--- src/rtl/run_len_pkg.sv ---
// run_len_pkg
//   Shared definitions for the run-length detector.
//   - state_t and the IDLE/RUN/HIT/LONG encoding that appears on the state port
//   - params_legal(): returns 1 when the thresholds and counter width are
//     consistent. The top level calls it at elaboration time.
package run_len_pkg;

    typedef logic [1:0] state_t;

    localparam state_t ST_IDLE = 2'd0;  // no run in progress
    localparam state_t ST_RUN  = 2'd1;  // 0 < run_len < HIT_LEN
    localparam state_t ST_HIT  = 2'd2;  // HIT_LEN <= run_len < END_LEN
    localparam state_t ST_LONG = 2'd3;  // run_len >= END_LEN

    // The upper limit on cnt_w keeps the 1 << cnt_w term inside a 32-bit int.
    function automatic bit params_legal(
        input int cnt_w,
        input int hit_len,
        input int end_len
    );
        int sat_val;
        if (cnt_w < 1 || cnt_w > 30) begin
            return 1'b0;
        end
        sat_val = (1 << cnt_w) - 1;
        return (hit_len >= 1) && (hit_len < end_len) && (end_len <= sat_val);
    endfunction

endpackage

--- src/rtl/sat_counter.sv ---
// sat_counter
//   Up-counter that sticks at all-ones and has a synchronous clear.
//   clear takes priority over increment.
//   Ports:
//     clk  rising-edge clock
//     rst  synchronous active-high reset (q -> 0)
//     clr  synchronous clear (q -> 0); wins over inc
//     inc  increment request; ignored once q is all-ones
//     q    current count
module sat_counter #(
    parameter int W = 4
) (
    input  logic         clk,
    input  logic         rst,
    input  logic         clr,
    input  logic         inc,
    output logic [W-1:0] q
);

    logic [W-1:0] q_reg;

    always_ff @(posedge clk) begin
        if (rst || clr) begin
            q_reg <= '0;
        end else if (inc && (q_reg != {W{1'b1}})) begin
            q_reg <= q_reg + 1'b1;
        end
    end

    assign q = q_reg;

endmodule

--- src/rtl/run_length_detector.sv ---
// run_length_detector
//   Tracks the length of the current run of matching bits in a serial stream.
//   Optional sample qualifier. Selectable run polarity. Counts terminated long
//   runs, saturating.
//   Ports:
//     clk       rising-edge clock
//     rst       synchronous active-high reset; overrides en and clr_evt
//     en        sample qualifier; in/polarity are consumed only when en=1
//     in        serial data bit
//     polarity  0: runs of 1s count, 1: runs of 0s count
//     clr_evt   synchronous clear of evt_cnt (wins over a same-cycle event)
//     z1        level: current run length >= HIT_LEN
//     z2        one-cycle pulse: a run of length >= END_LEN just ended
//     run_len   current run length, saturating at 2^CNT_W-1
//     state     IDLE/RUN/HIT/LONG, decoded from run_len
//     evt_cnt   number of z2 pulses since reset/clear, saturating
//   All outputs come from registers.
module run_length_detector
    import run_len_pkg::*;
#(
    parameter int CNT_W   = 4,
    parameter int HIT_LEN = 3,
    parameter int END_LEN = 4,
    parameter int EVT_W   = 8
) (
    input  logic             clk,
    input  logic             rst,
    input  logic             en,
    input  logic             in,
    input  logic             polarity,
    input  logic             clr_evt,
    output logic             z1,
    output logic             z2,
    output logic [CNT_W-1:0] run_len,
    output logic [1:0]       state,
    output logic [EVT_W-1:0] evt_cnt
);

    generate
        if (!params_legal(CNT_W, HIT_LEN, END_LEN)) begin : g_param_check
            $error("run_length_detector: need 1 <= HIT_LEN < END_LEN <= 2^CNT_W-1");
        end
    endgenerate

    localparam logic [CNT_W-1:0] SAT_V = {CNT_W{1'b1}};
    localparam logic [CNT_W-1:0] HIT_V = CNT_W'(HIT_LEN);
    localparam logic [CNT_W-1:0] END_V = CNT_W'(END_LEN);

    logic             match;
    logic             acc_match;
    logic             acc_break;
    logic [CNT_W-1:0] run_len_next;
    logic             z2_next;
    logic             z1_next;
    state_t           state_next;

    state_t           state_reg;
    logic             z1_reg;
    logic             z2_reg;

    always_comb begin
        match     = in ^ polarity;
        acc_match = en & match;
        acc_break = en & ~match;

        // This is the value the run-length counter will hold after this edge.
        // state and z1 are decoded from it so that all three registers
        // change together.
        run_len_next = run_len;
        if (acc_break) begin
            run_len_next = '0;
        end else if (acc_match && (run_len != SAT_V)) begin
            run_len_next = run_len + 1'b1;
        end

        // Whether the run qualifies depends on its length before the reset.
        z2_next = acc_break && (run_len >= END_V);

        if (run_len_next == '0) begin
            state_next = ST_IDLE;
        end else if (run_len_next < HIT_V) begin
            state_next = ST_RUN;
        end else if (run_len_next < END_V) begin
            state_next = ST_HIT;
        end else begin
            state_next = ST_LONG;
        end

        z1_next = (run_len_next >= HIT_V);
    end

    sat_counter #(
        .W (CNT_W)
    ) u_run_cnt (
        .clk (clk),
        .rst (rst),
        .clr (acc_break),
        .inc (acc_match),
        .q   (run_len)
    );

    // Driving the increment from z2_next updates evt_cnt on the same edge as z2.
    sat_counter #(
        .W (EVT_W)
    ) u_evt_cnt (
        .clk (clk),
        .rst (rst),
        .clr (clr_evt),
        .inc (z2_next),
        .q   (evt_cnt)
    );

    always_ff @(posedge clk) begin
        if (rst) begin
            state_reg <= ST_IDLE;
            z1_reg    <= 1'b0;
            z2_reg    <= 1'b0;
        end else begin
            // z2_next is already 0 on a non-accepted edge. state and z1 hold
            // on such an edge because run_len_next equals run_len.
            state_reg <= state_next;
            z1_reg    <= z1_next;
            z2_reg    <= z2_next;
        end
    end

    assign state = state_reg;
    assign z1    = z1_reg;
    assign z2    = z2_reg;

endmodule

--- config.mk ---
export PLATFORM = ihp-sg13g2
export DESIGN_NAME = run_length_detector
export DESIGN_NICKNAME = d
export VERILOG_FILES = /design/src/rtl/run_len_pkg.sv /design/src/rtl/sat_counter.sv /design/src/rtl/run_length_detector.sv
export SDC_FILE = /design/constraint.sdc
export NUM_CORES = 1
export LEC_CHECK = 0
export ABC_AREA = 1
export ABC_CLOCK_PERIOD_IN_PS = 1900
export BUFFER_PORTS_ARGS = -buffer_cell sg13g2_buf_1
export CORE_AREA = 24 24 87 90
export DETAILED_ROUTE_END_ITERATION = 8
export DIE_AREA = 0 0 111 114
export GPL_TIMING_DRIVEN = 0
export PLACE_DENSITY = 0.59
export SLEW_MARGIN = 30
export SYNTH_ARGS = -nofsm -noshare
export SYNTH_HDL_FRONTEND = slang
export SYNTH_SLANG_ARGS = --single-unit
--- constraint.sdc ---
create_clock -name clk -period 1.9 [get_ports clk]
set_input_delay 0.57 -clock clk [delete_from_list [all_inputs] [get_ports clk]]
set_output_delay 0.57 -clock clk [all_outputs]
set_load 0.02 [all_outputs]
==> results of run 1 <==
per-layer routing:
| layer | track usage (%) | vias to the layer above |
|---|---|---|
| Metal1 | - | 420 |
| Metal2 | 7.94 | 307 |
| Metal3 | 5.97 | 13 |
| Metal4 | 0 | 0 |
| Metal5 | 0 | - |
placed cells by master (no fill, tap or decap), drive strengths merged:
cell type / count
nor2b: 6
buf: 26
o21ai: 1
nor3: 3
dfrbpq: 16
tiehi: 16
xnor2: 4
inv: 13
xor2: 1
nand3: 6
nand2: 29
nor2: 11
a21oi: 14
and3: 1
nand2b: 2
synth_stat cells (all sizes together):
cell type,number
xnor2,4
nand2,29
o21ai,1
inv,13
nor3,3
and3,1
dfrbpq,16
xor2,1
nand3,6
a21oi,14
tiehi,1
nor2b,6
nor2,11
nand2b,2
final cells by class:
cell class	instances	area share (%)
inverters	13	3.78
flip-flops and latches	16	41.9
repair buffers	21	8.14
tie cells	16	6.20
multi-input cells	78	37.6
clock buffers	5	2.42
worst reg2reg max path, stage delays in order (launching register included):
cell	delay (ns)
dfrbpq_1	0.24
nand2_2	0.09
nor2b_2	0.08
nand2_2	0.08
nor2b_2	0.07
nand2_2	0.08
nor2_2	0.08
nand2_2	0.09
nand2_2	0.08
nor2_1	0.05
nor3_1	0.09
power by group through the flow:
stage               Sequential (uW)  Combinational (uW)  Clock (uW)
floorplan                       468                17.4           0
global placement                466                28.6           0
detailed placement              466                29.0           0
CTS                             459                29.1         134
global route                    458                33.7         150
finish                          459                28.9         127
kinds of logic after synthesis:
family | after synthesis
and+or+nand+nor | 58
DFF | 16
AOI/OAI and AO/OA | 15
buffers and inverters | 13
xor gates and xnor gates | 5
other | 1
path summary, 6_finish.rpt:
| check | startpoint | end | slack, ns |
|---|---|---|---|
| min reg2reg | u_evt_cnt.q[5] | u_evt_cnt.q[5] | 0.33 |
| max | polarity | state[0] | 0.56 |
| min | u_evt_cnt.q[5] | u_evt_cnt.q[5] | 0.33 |
| max reg2reg | u_evt_cnt.q[0] | u_evt_cnt.q[5] | 0.73 |
metrics by stage:
stage               util [%]  hold WS (ns)  total power (uW)  instance area, um2
CTS                     49.2         0.337               622                1870
floorplan                  -         0.349               486                1670
detailed placement      48.0         0.326               495                1830
finish                  49.2         0.335               615                1870
global route            49.2         0.367               641                1870
global placement        48.0         0.304               495                1830
==> metrics.csv, run 1 <==
metric,value,unit
status,"complete, no violations",
Max Buffers Root-to-Sink,2,
Initial Utilization,41.2,%
Crit path max-delay family,simple AND/OR/NAND/NOR gates,
fmax,0.749,GHz
Worst path slowest cell,nor2_1,
R2R depth,10,
Final setup viols,0,
Register Area,784,um2
routed len/inst,18.8,um
final hold vios,0,
CP endpoint kind,register,
fin cells,149,
period utilisation layout,70.3,%
sum of routed wire segments on Metal2,1410,um
Area contributors post-synth,"dfrbpq_1 (50%), nand2_1 (11%), a21oi_1 (7.5%)",
DRC violation total after the first TritonRoute iteration,19,
Vias/cell,4.97,
RSZ-0062 raised after global routing,no,
sw frac,15.7,%
cell depth of the worst setup path,12,
Clk pwr share,20.7,%
Die W,111,um
total of warnings raised by yosys,1,
Vias,740,
Crit path arrival time,1.40,ns
post-CTS setup buffers,0,
CP Cell Sequence,"buf_1, inv_1, nand2_1, nand3_1, nor2_1, nand2_1, nand2_1, nand2_1, nor2b_2, nand2_1, nand2_1, nor2b_1",
post-cts resize count,0,
largest net degree at the start of global routing,7,
total gr overflow,0,
Metal3 wire len,1340,um
clock skew,0.0104,ns
sequential area share after synthesis,50.1,%
mux contribution to synthesized area,0,%
vias in the first global route,750,
max-fanout violation count,0,
P_int,519,uW
Mapped Cells,108,
Leak Pwr,0.124,uW
worst vdd ir,1740,uV
CTS tree,built,
GRT Overall Usage,3.42,%
critical path required time,1.97,ns
#FFs+latches synth,16,
Setup crit start kind,input pin,
Cells after DPL,144,
# clock sinks,16,
Final nets,157,
Ant. Diodes,0,
tapcell count,0,
uppermost layer routed,Metal4,
Max-slew headroom,93.9,%
fill cell count,238,
fin crit period,1.34,ns
RD Place Congestion,0.500,
Mean Syn Cell Area,14.5,um2
initial antenna violation count,0,
Sum Neg Setup Slack,0,ns
DR pass1 iterations,4,
switching pwr,96.3,uW
height of the chip,114,um
Post-Route WL,2800,um
die area,0.0127,mm2
CP Max Fanout,4,
first-pass GRT wire length,4540,um
most area-hungry cell type in the Yosys netlist,dfrbpq_1,
hold depth,2,
port bufs,21,
Post-Place Worst Slack,0.367,ns
worst hold path class,reg2reg,
count of pins over their slew limit,0,
number of flip-flops under the largest register name,8,
H-tree levels,2,
Crit path top cell by count,nand2_1,
Post-CTS Hold Buffers,0,
sequential power share,74.6,%
CORE AREA,0.00380,mm2
footprint of the multi-input gates,704,um2
total I/O pin count,22,
Clock Latency Late Sink,0.19,ns
"CTS clk-pin slew, worst paths",0.04,ns
simple-gate share of the synthesized area,31.3,%
CTS buffer count,5,
# DRC,0,
xor and xnor area share after synthesis,4.63,%
synth-to-layout area growth,19.6,%
top cell type's share of synthesized area,50.1,%
ANT nets after route,0,
layout cell share with drive strength beyond 1,10.1,%
FP Rows,16,
Root Driver,buf_2,
max-cap violations,0,
Logic pwr share,4.7,%
max incr delay on CP,0.12,ns
compound-gate portion of the synthesized area,9.04,%
critical path buffer and inverter count,2,
largest family of logic cells by synthesized area,simple AND/OR/NAND/NOR gates,
PD cells,329,mW/mm2
Routed Metal4 length,43,um
"Distinct cells, synth",18,
setup ws final,0.565,ns
Syn Std Cell Area,0.00157,mm2
Setup CP Type,in2reg,
Slew @ Worst Pin,0.153,ns
hpwl dp,2290,um
No activity file was read; power rests on OpenSTA's default activity.
==> run 2: changes to the inputs <==
- ABC_CLOCK_PERIOD_IN_PS: 1900 -> 1200
- PLACE_DENSITY: 0.59 -> 0.61
- clock period: 1.9 -> 1.2 ns (I/O delays scaled with it)
==> metrics.csv, run 2 (synthesis results as in run 1) <==
metric,value,unit,change
status,"complete, no violations",,
R2R depth,10,,unchanged
hpwl dp,2190,um,-4.6%
PD cells,509,mW/mm2,+55%
max incr delay on CP,0.15,ns,+0.03 ns
period utilisation layout,91.7,%,
Sum Neg Setup Slack,0,ns,unchanged
Setup crit start kind,input pin,,
Worst Hold Slack,0.325,ns,-0.0101 ns
footprint of the multi-input gates,711,um2,+1.0%
CORE AREA,0.00380,mm2,unchanged
Metal3 wire len,1230,um,-8.7%
"CTS clk-pin slew, worst paths",0.05,ns,about the same
FP Rows,16,,unchanged
Critical Path Source,in,,
DR pass1 iterations,4,,unchanged
largest net degree at the start of global routing,7,,unchanged
fmax,0.909,GHz,
H-tree levels,2,,unchanged
critical path required time,1.27,ns,-0.70 ns
Routed Metal4 length,47,um,+9.3%
max-cap violations,0,,unchanged
Post-CTS Hold Buffers,0,,unchanged
count of pins over their slew limit,0,,unchanged
total I/O pin count,22,,unchanged
routed len/inst,17.4,um,-7.3%
CP Cell Sequence,"buf_1, xnor2_1, nand2_1, a21oi_2, inv_1, a21oi_1, nand2_1, nand2_1, nor2_1",,
port bufs,21,,unchanged
max-fanout violation count,0,,unchanged
Post-Route WL,2630,um,-6.0%
Vias,713,,-3.6%
critical path buffer and inverter count,2,,unchanged
sum of routed wire segments on Metal2,1350,um,-4.0%
total gr overflow,0,,unchanged
Crit path arrival time,1.17,ns,-0.23 ns
Worst path slowest cell,a21oi_2,,
initial antenna violation count,0,,unchanged
DRC violation total after the first TritonRoute iteration,23,,+4
Vias/cell,4.72,,-4.9%
Setup CP Type,in2reg,,
Max-slew headroom,93.9,%,about the same
GRT Overall Usage,3.20,%,-0.21 points
startpoint of the lowest-slack hold path,u_evt_cnt.q[5],,
RSZ-0062 raised after global routing,no,,
worst reg2reg path startpoint,u_evt_cnt.q[0],,
die area,0.0127,mm2,unchanged
hold depth,2,,unchanged
Die W,111,um,unchanged
final hold vios,0,,unchanged
Crit path max-delay family,compound AO/OA/AOI/OAI gates,,
layout cell share with drive strength beyond 1,13.9,%,+3.8 points
# clock sinks,16,,unchanged
Ant. Diodes,0,,unchanged
setup ws final,0.0997,ns,-0.465 ns
CP endpoint kind,register,,
vias in the first global route,732,,-2.4%
Post-Place Worst Slack,-0.111,ns,-0.478 ns
most frequent cells in the layout,"nand2_1 (23), buf_1 (23), tiehi (16), inv_1 (13), a21oi_1 (13)",,
Initial Utilization,41.2,%,unchanged
worst hold path class,reg2reg,,
CTS tree,built,,
height of the chip,114,um,unchanged
synth-to-layout area growth,21.4,%,
Slew @ Worst Pin,0.152,ns,-0.000877 ns
fill cell count,234,,-1.7%
CP Max Fanout,6,,+2
Max Buffers Root-to-Sink,2,,unchanged
RD Place Congestion,0.494,,-1.0%
cell depth of the worst setup path,9,,-3
tapcell count,0,,unchanged
Root Driver,buf_2,,
Leak Pwr,0.122,uW,-1.7%
Final setup viols,0,,unchanged
CTS buffer count,5,,unchanged
Crit path top cell by count,nand2_1,,
Final nets,159,,+1.3%
ANT nets after route,0,,unchanged
fin crit period,1.10,ns,
worst vdd ir,3140,uV,+81%
# DRC,0,,unchanged
Clock Latency Late Sink,0.18,ns,about the same
number of flip-flops under the largest register name,8,,unchanged
Register Area,791,um2,+0.93%
clock skew,0.00575,ns,-0.00469 ns
first-pass GRT wire length,4160,um,-8.3%
[run 2: cell count changes in the layout (fill, tap and decap cells not counted), sizes merged]
cell / previous run / this run
buf: 26 / 28
[run 2: area by class of cell]
type	instances	area share, %
clock buffers	5	2.39
inverters	13	3.72
multi-input cells	78	37.4
flip-flops and latches	16	41.6
tie cells	16	6.11
repair buffers	23	8.78
[run 2: power by group]
group	internal, uW	switching, uW	total [uW]
registers	727	2.41	730
logic	14.2	32.0	46.3
clock network	82.2	110	192
total	824	144	968
[run 2: final timing paths]
path	endpoint	slack, ns
worst max-delay path	u_evt_cnt.q[0]	0.1
worst min-delay path	u_evt_cnt.q[5]	0.32
worst max register to register	u_evt_cnt.q[3]	0.14
worst min register to register	u_evt_cnt.q[5]	0.32
[run 2: per-stage QoR]
step / cells / instance area (um2) / util, % / total power [uW]
global placement: 144 / 1830 / 48.0 / 783
detailed placement: 144 / 1830 / 48.0 / 784
global route: 151 / 1900 / 50.0 / 1010
CTS: 149 / 1870 / 49.2 / 975
floorplan: 123 / 1670 / - / 769
finish: 151 / 1900 / 50.0 / 968
[run 2: worst reg2reg max path: cells and delay by family (launching register included)]
family,cells,stage delay (ns)
AND/OR/NAND/NOR,9,0.65
flip-flops,1,0.22
AO/OA/AOI/OAI,1,0.07
[run 2: timing repair]
| action | 4_1_cts | 5_1_grt |
|---|---|---|
| setup buffers | 0 | 2 |
| gates resized for setup | 0 | 6 |
| setup endpoints to repair | 0 | 7 |
| hold endpoints to repair | 0 | 0 |
[run 2: routing by layer]
layer	GRT usage [%]	up-vias	part of all wire, %
Metal1	-	422	-
Metal2	7.64	285	52
Metal3	5.46	6	47
Metal4	0	0	1.8
Metal5	0	-	0
==> run 3: changes to the inputs <==
- ABC_CLOCK_PERIOD_IN_PS: 1200 -> 1110
- MAX_ROUTING_LAYER: default -> Metal4
- PLACE_DENSITY: 0.61 -> 0.59
- clock period: 1.2 -> 1.11 ns (I/O delays scaled with it)
==> metrics.csv, run 3 (synthesis results as in run 1) <==
metric,value,unit,change
fmax,0.966,GHz,
synth-to-layout area growth,28.2,%,
largest net degree at the start of global routing,7,,unchanged
total I/O pin count,22,,unchanged
"most common cell after layout, fill and taps aside",buf_1,,
worst vdd ir,2870,uV,-8.4%
Post-Route WL,2930,um,+12%
Vias/cell,4.85,,+2.7%
Root Driver,buf_2,,
Metal3 usage,5.71,%,+0.26 points
Register Area,793,um2,+0.23%
GRT Overall Usage,4.80,%,+1.6 points
Post-Place Worst Slack,-0.186,ns,-0.0749 ns
ANT nets after route,0,,unchanged
tapcell count,0,,unchanged
FP Rows,16,,unchanged
worst reg2reg path startpoint,u_evt_cnt.q[0],,
Worst Hold Slack,0.311,ns,-0.0131 ns
Worst path slowest cell,nor2_2,,
footprint of the multi-input gates,744,um2,+4.6%
gr busiest metal,Metal2,,
critical path required time,1.18,ns,-0.09 ns
Vias,776,,+8.8%
grt Metal4 use,0,%,unchanged
status,"complete, no violations",,
CTS tree,built,,
final hold vios,0,,unchanged
Max Buffers Root-to-Sink,2,,unchanged
max incr delay on CP,0.12,ns,-0.03 ns
Slew @ Worst Pin,0.149,ns,-0.00315 ns
initial antenna violation count,0,,unchanged
H-tree levels,2,,unchanged
Final setup viols,0,,unchanged
# DRC,0,,unchanged
Final nets,168,,+5.7%
setup ws final,0.0747,ns,-0.0251 ns
vias in the first global route,764,,+4.4%
Leak Pwr,0.117,uW,-4.3%
max-cap violations,0,,unchanged
CP endpoint kind,register,,
startpoint of the lowest-slack hold path,rst,,
DR pass1 iterations,4,,unchanged
fill cell count,235,,+0.43%
# clock sinks,16,,unchanged
CP Cell Sequence,"buf_1, inv_1, nand2_1, nand3_1, nor2_2, nand2_2, nand2_1, nand2_1, nor2b_2, nand2_1, nand2_1, nor2b_1",,
Ant. Diodes,0,,unchanged
worst hold path class,in2reg,,
hpwl dp,2290,um,+4.8%
DRC violation total after the first TritonRoute iteration,29,,+26%
number of flip-flops under the largest register name,8,,unchanged
count of pins over their slew limit,0,,unchanged
PD cells,530,mW/mm2,+4.2%
Metal2 Track Usage GR,8.37,%,+0.73 points
height of the chip,114,um,unchanged
fin crit period,1.04,ns,
clock skew,0.0100,ns,+0.00428 ns
Setup CP Type,in2reg,,
period utilisation layout,93.3,%,
Crit path top cell by count,nand2_1,,
CORE AREA,0.00380,mm2,unchanged
Die W,111,um,unchanged
Setup crit start kind,input pin,,
Crit path arrival time,1.11,ns,-0.06 ns
port bufs,21,,unchanged
CTS buffer count,5,,unchanged
Critical Path Source,in,,
first-pass GRT wire length,4540,um,+9.0%
Initial Utilization,41.2,%,unchanged
die area,0.0127,mm2,unchanged
Max-slew headroom,94.1,%,+0.13 points
most frequent cells in the layout,"buf_1 (30), nand2_1 (20), tiehi (16), a21oi_1 (13), inv_1 (12)",,
layout cell share with drive strength beyond 1,20.0,%,+6.1 points
RD Place Congestion,0.616,,+25%
CP Max Fanout,4,,-2
total gr overflow,0,,unchanged
"CTS clk-pin slew, worst paths",0.05,ns,about the same
max-fanout violation count,0,,unchanged
fin util,52.8,%,+2.8 points
routed len/inst,18.3,um,+5.4%
Clock Latency Late Sink,0.19,ns,about the same
==> run 3: what timing repair did <==
item,CTS,global route
resized for setup,3,13
hold buffers,0,0
pin swaps,0,2
setup buffers,1,10
endpoints found under the hold margin,0,0
setup endpoints to repair,7,11
==> run 3: cell type report <==
cell class	count	area share [%]
tie cells	16	5.79
repair buffers	32	11.8
flip-flops and latches	16	39.5
inverters	13	3.62
clock buffers	5	2.26
multi-input cells	78	37.1
==> run 3: through the flow <==
| stage | instances | TNS [ns] | area (um2) | total power, uW |
|---|---|---|---|---|
| after floorplan | 123 | 0 | 1670 | 831 |
| after global placement | 144 | -1.05 | 1830 | 847 |
| after detailed placement | 144 | -1.20 | 1830 | 848 |
| after CTS | 150 | 0 | 1890 | 1060 |
| after global routing | 160 | -0.0512 | 2010 | 1110 |
| final | 160 | 0 | 2010 | 1060 |
==> run 3: power by group <==
group,internal (uW),switching (uW)
sequential,785,2.62
clock,89.2,133
combinational,16.6,37.1
==> run 3: per-layer routing <==
layer	vias to the layer above	wire length, um
Metal4	0	17
Metal1	442	-
Metal3	4	1350
Metal5	-	0
Metal2	330	1560
==> run 3: worst max-delay path, delay by kind of cell <==
kind | cells | cell delay [ns]
buffers and inverters | 2 | 0.12
AND/OR/NAND/NOR | 10 | 0.65
==> run 3: final timing paths <==
path                         end  slack [ns]  depth (start not counted)
setup / recovery        state[0]        0.07                         12
hold / removal                z2        0.31                          2
setup reg to reg  u_evt_cnt.q[6]        0.08                          9
hold reg to reg   u_evt_cnt.q[2]        0.33                          2
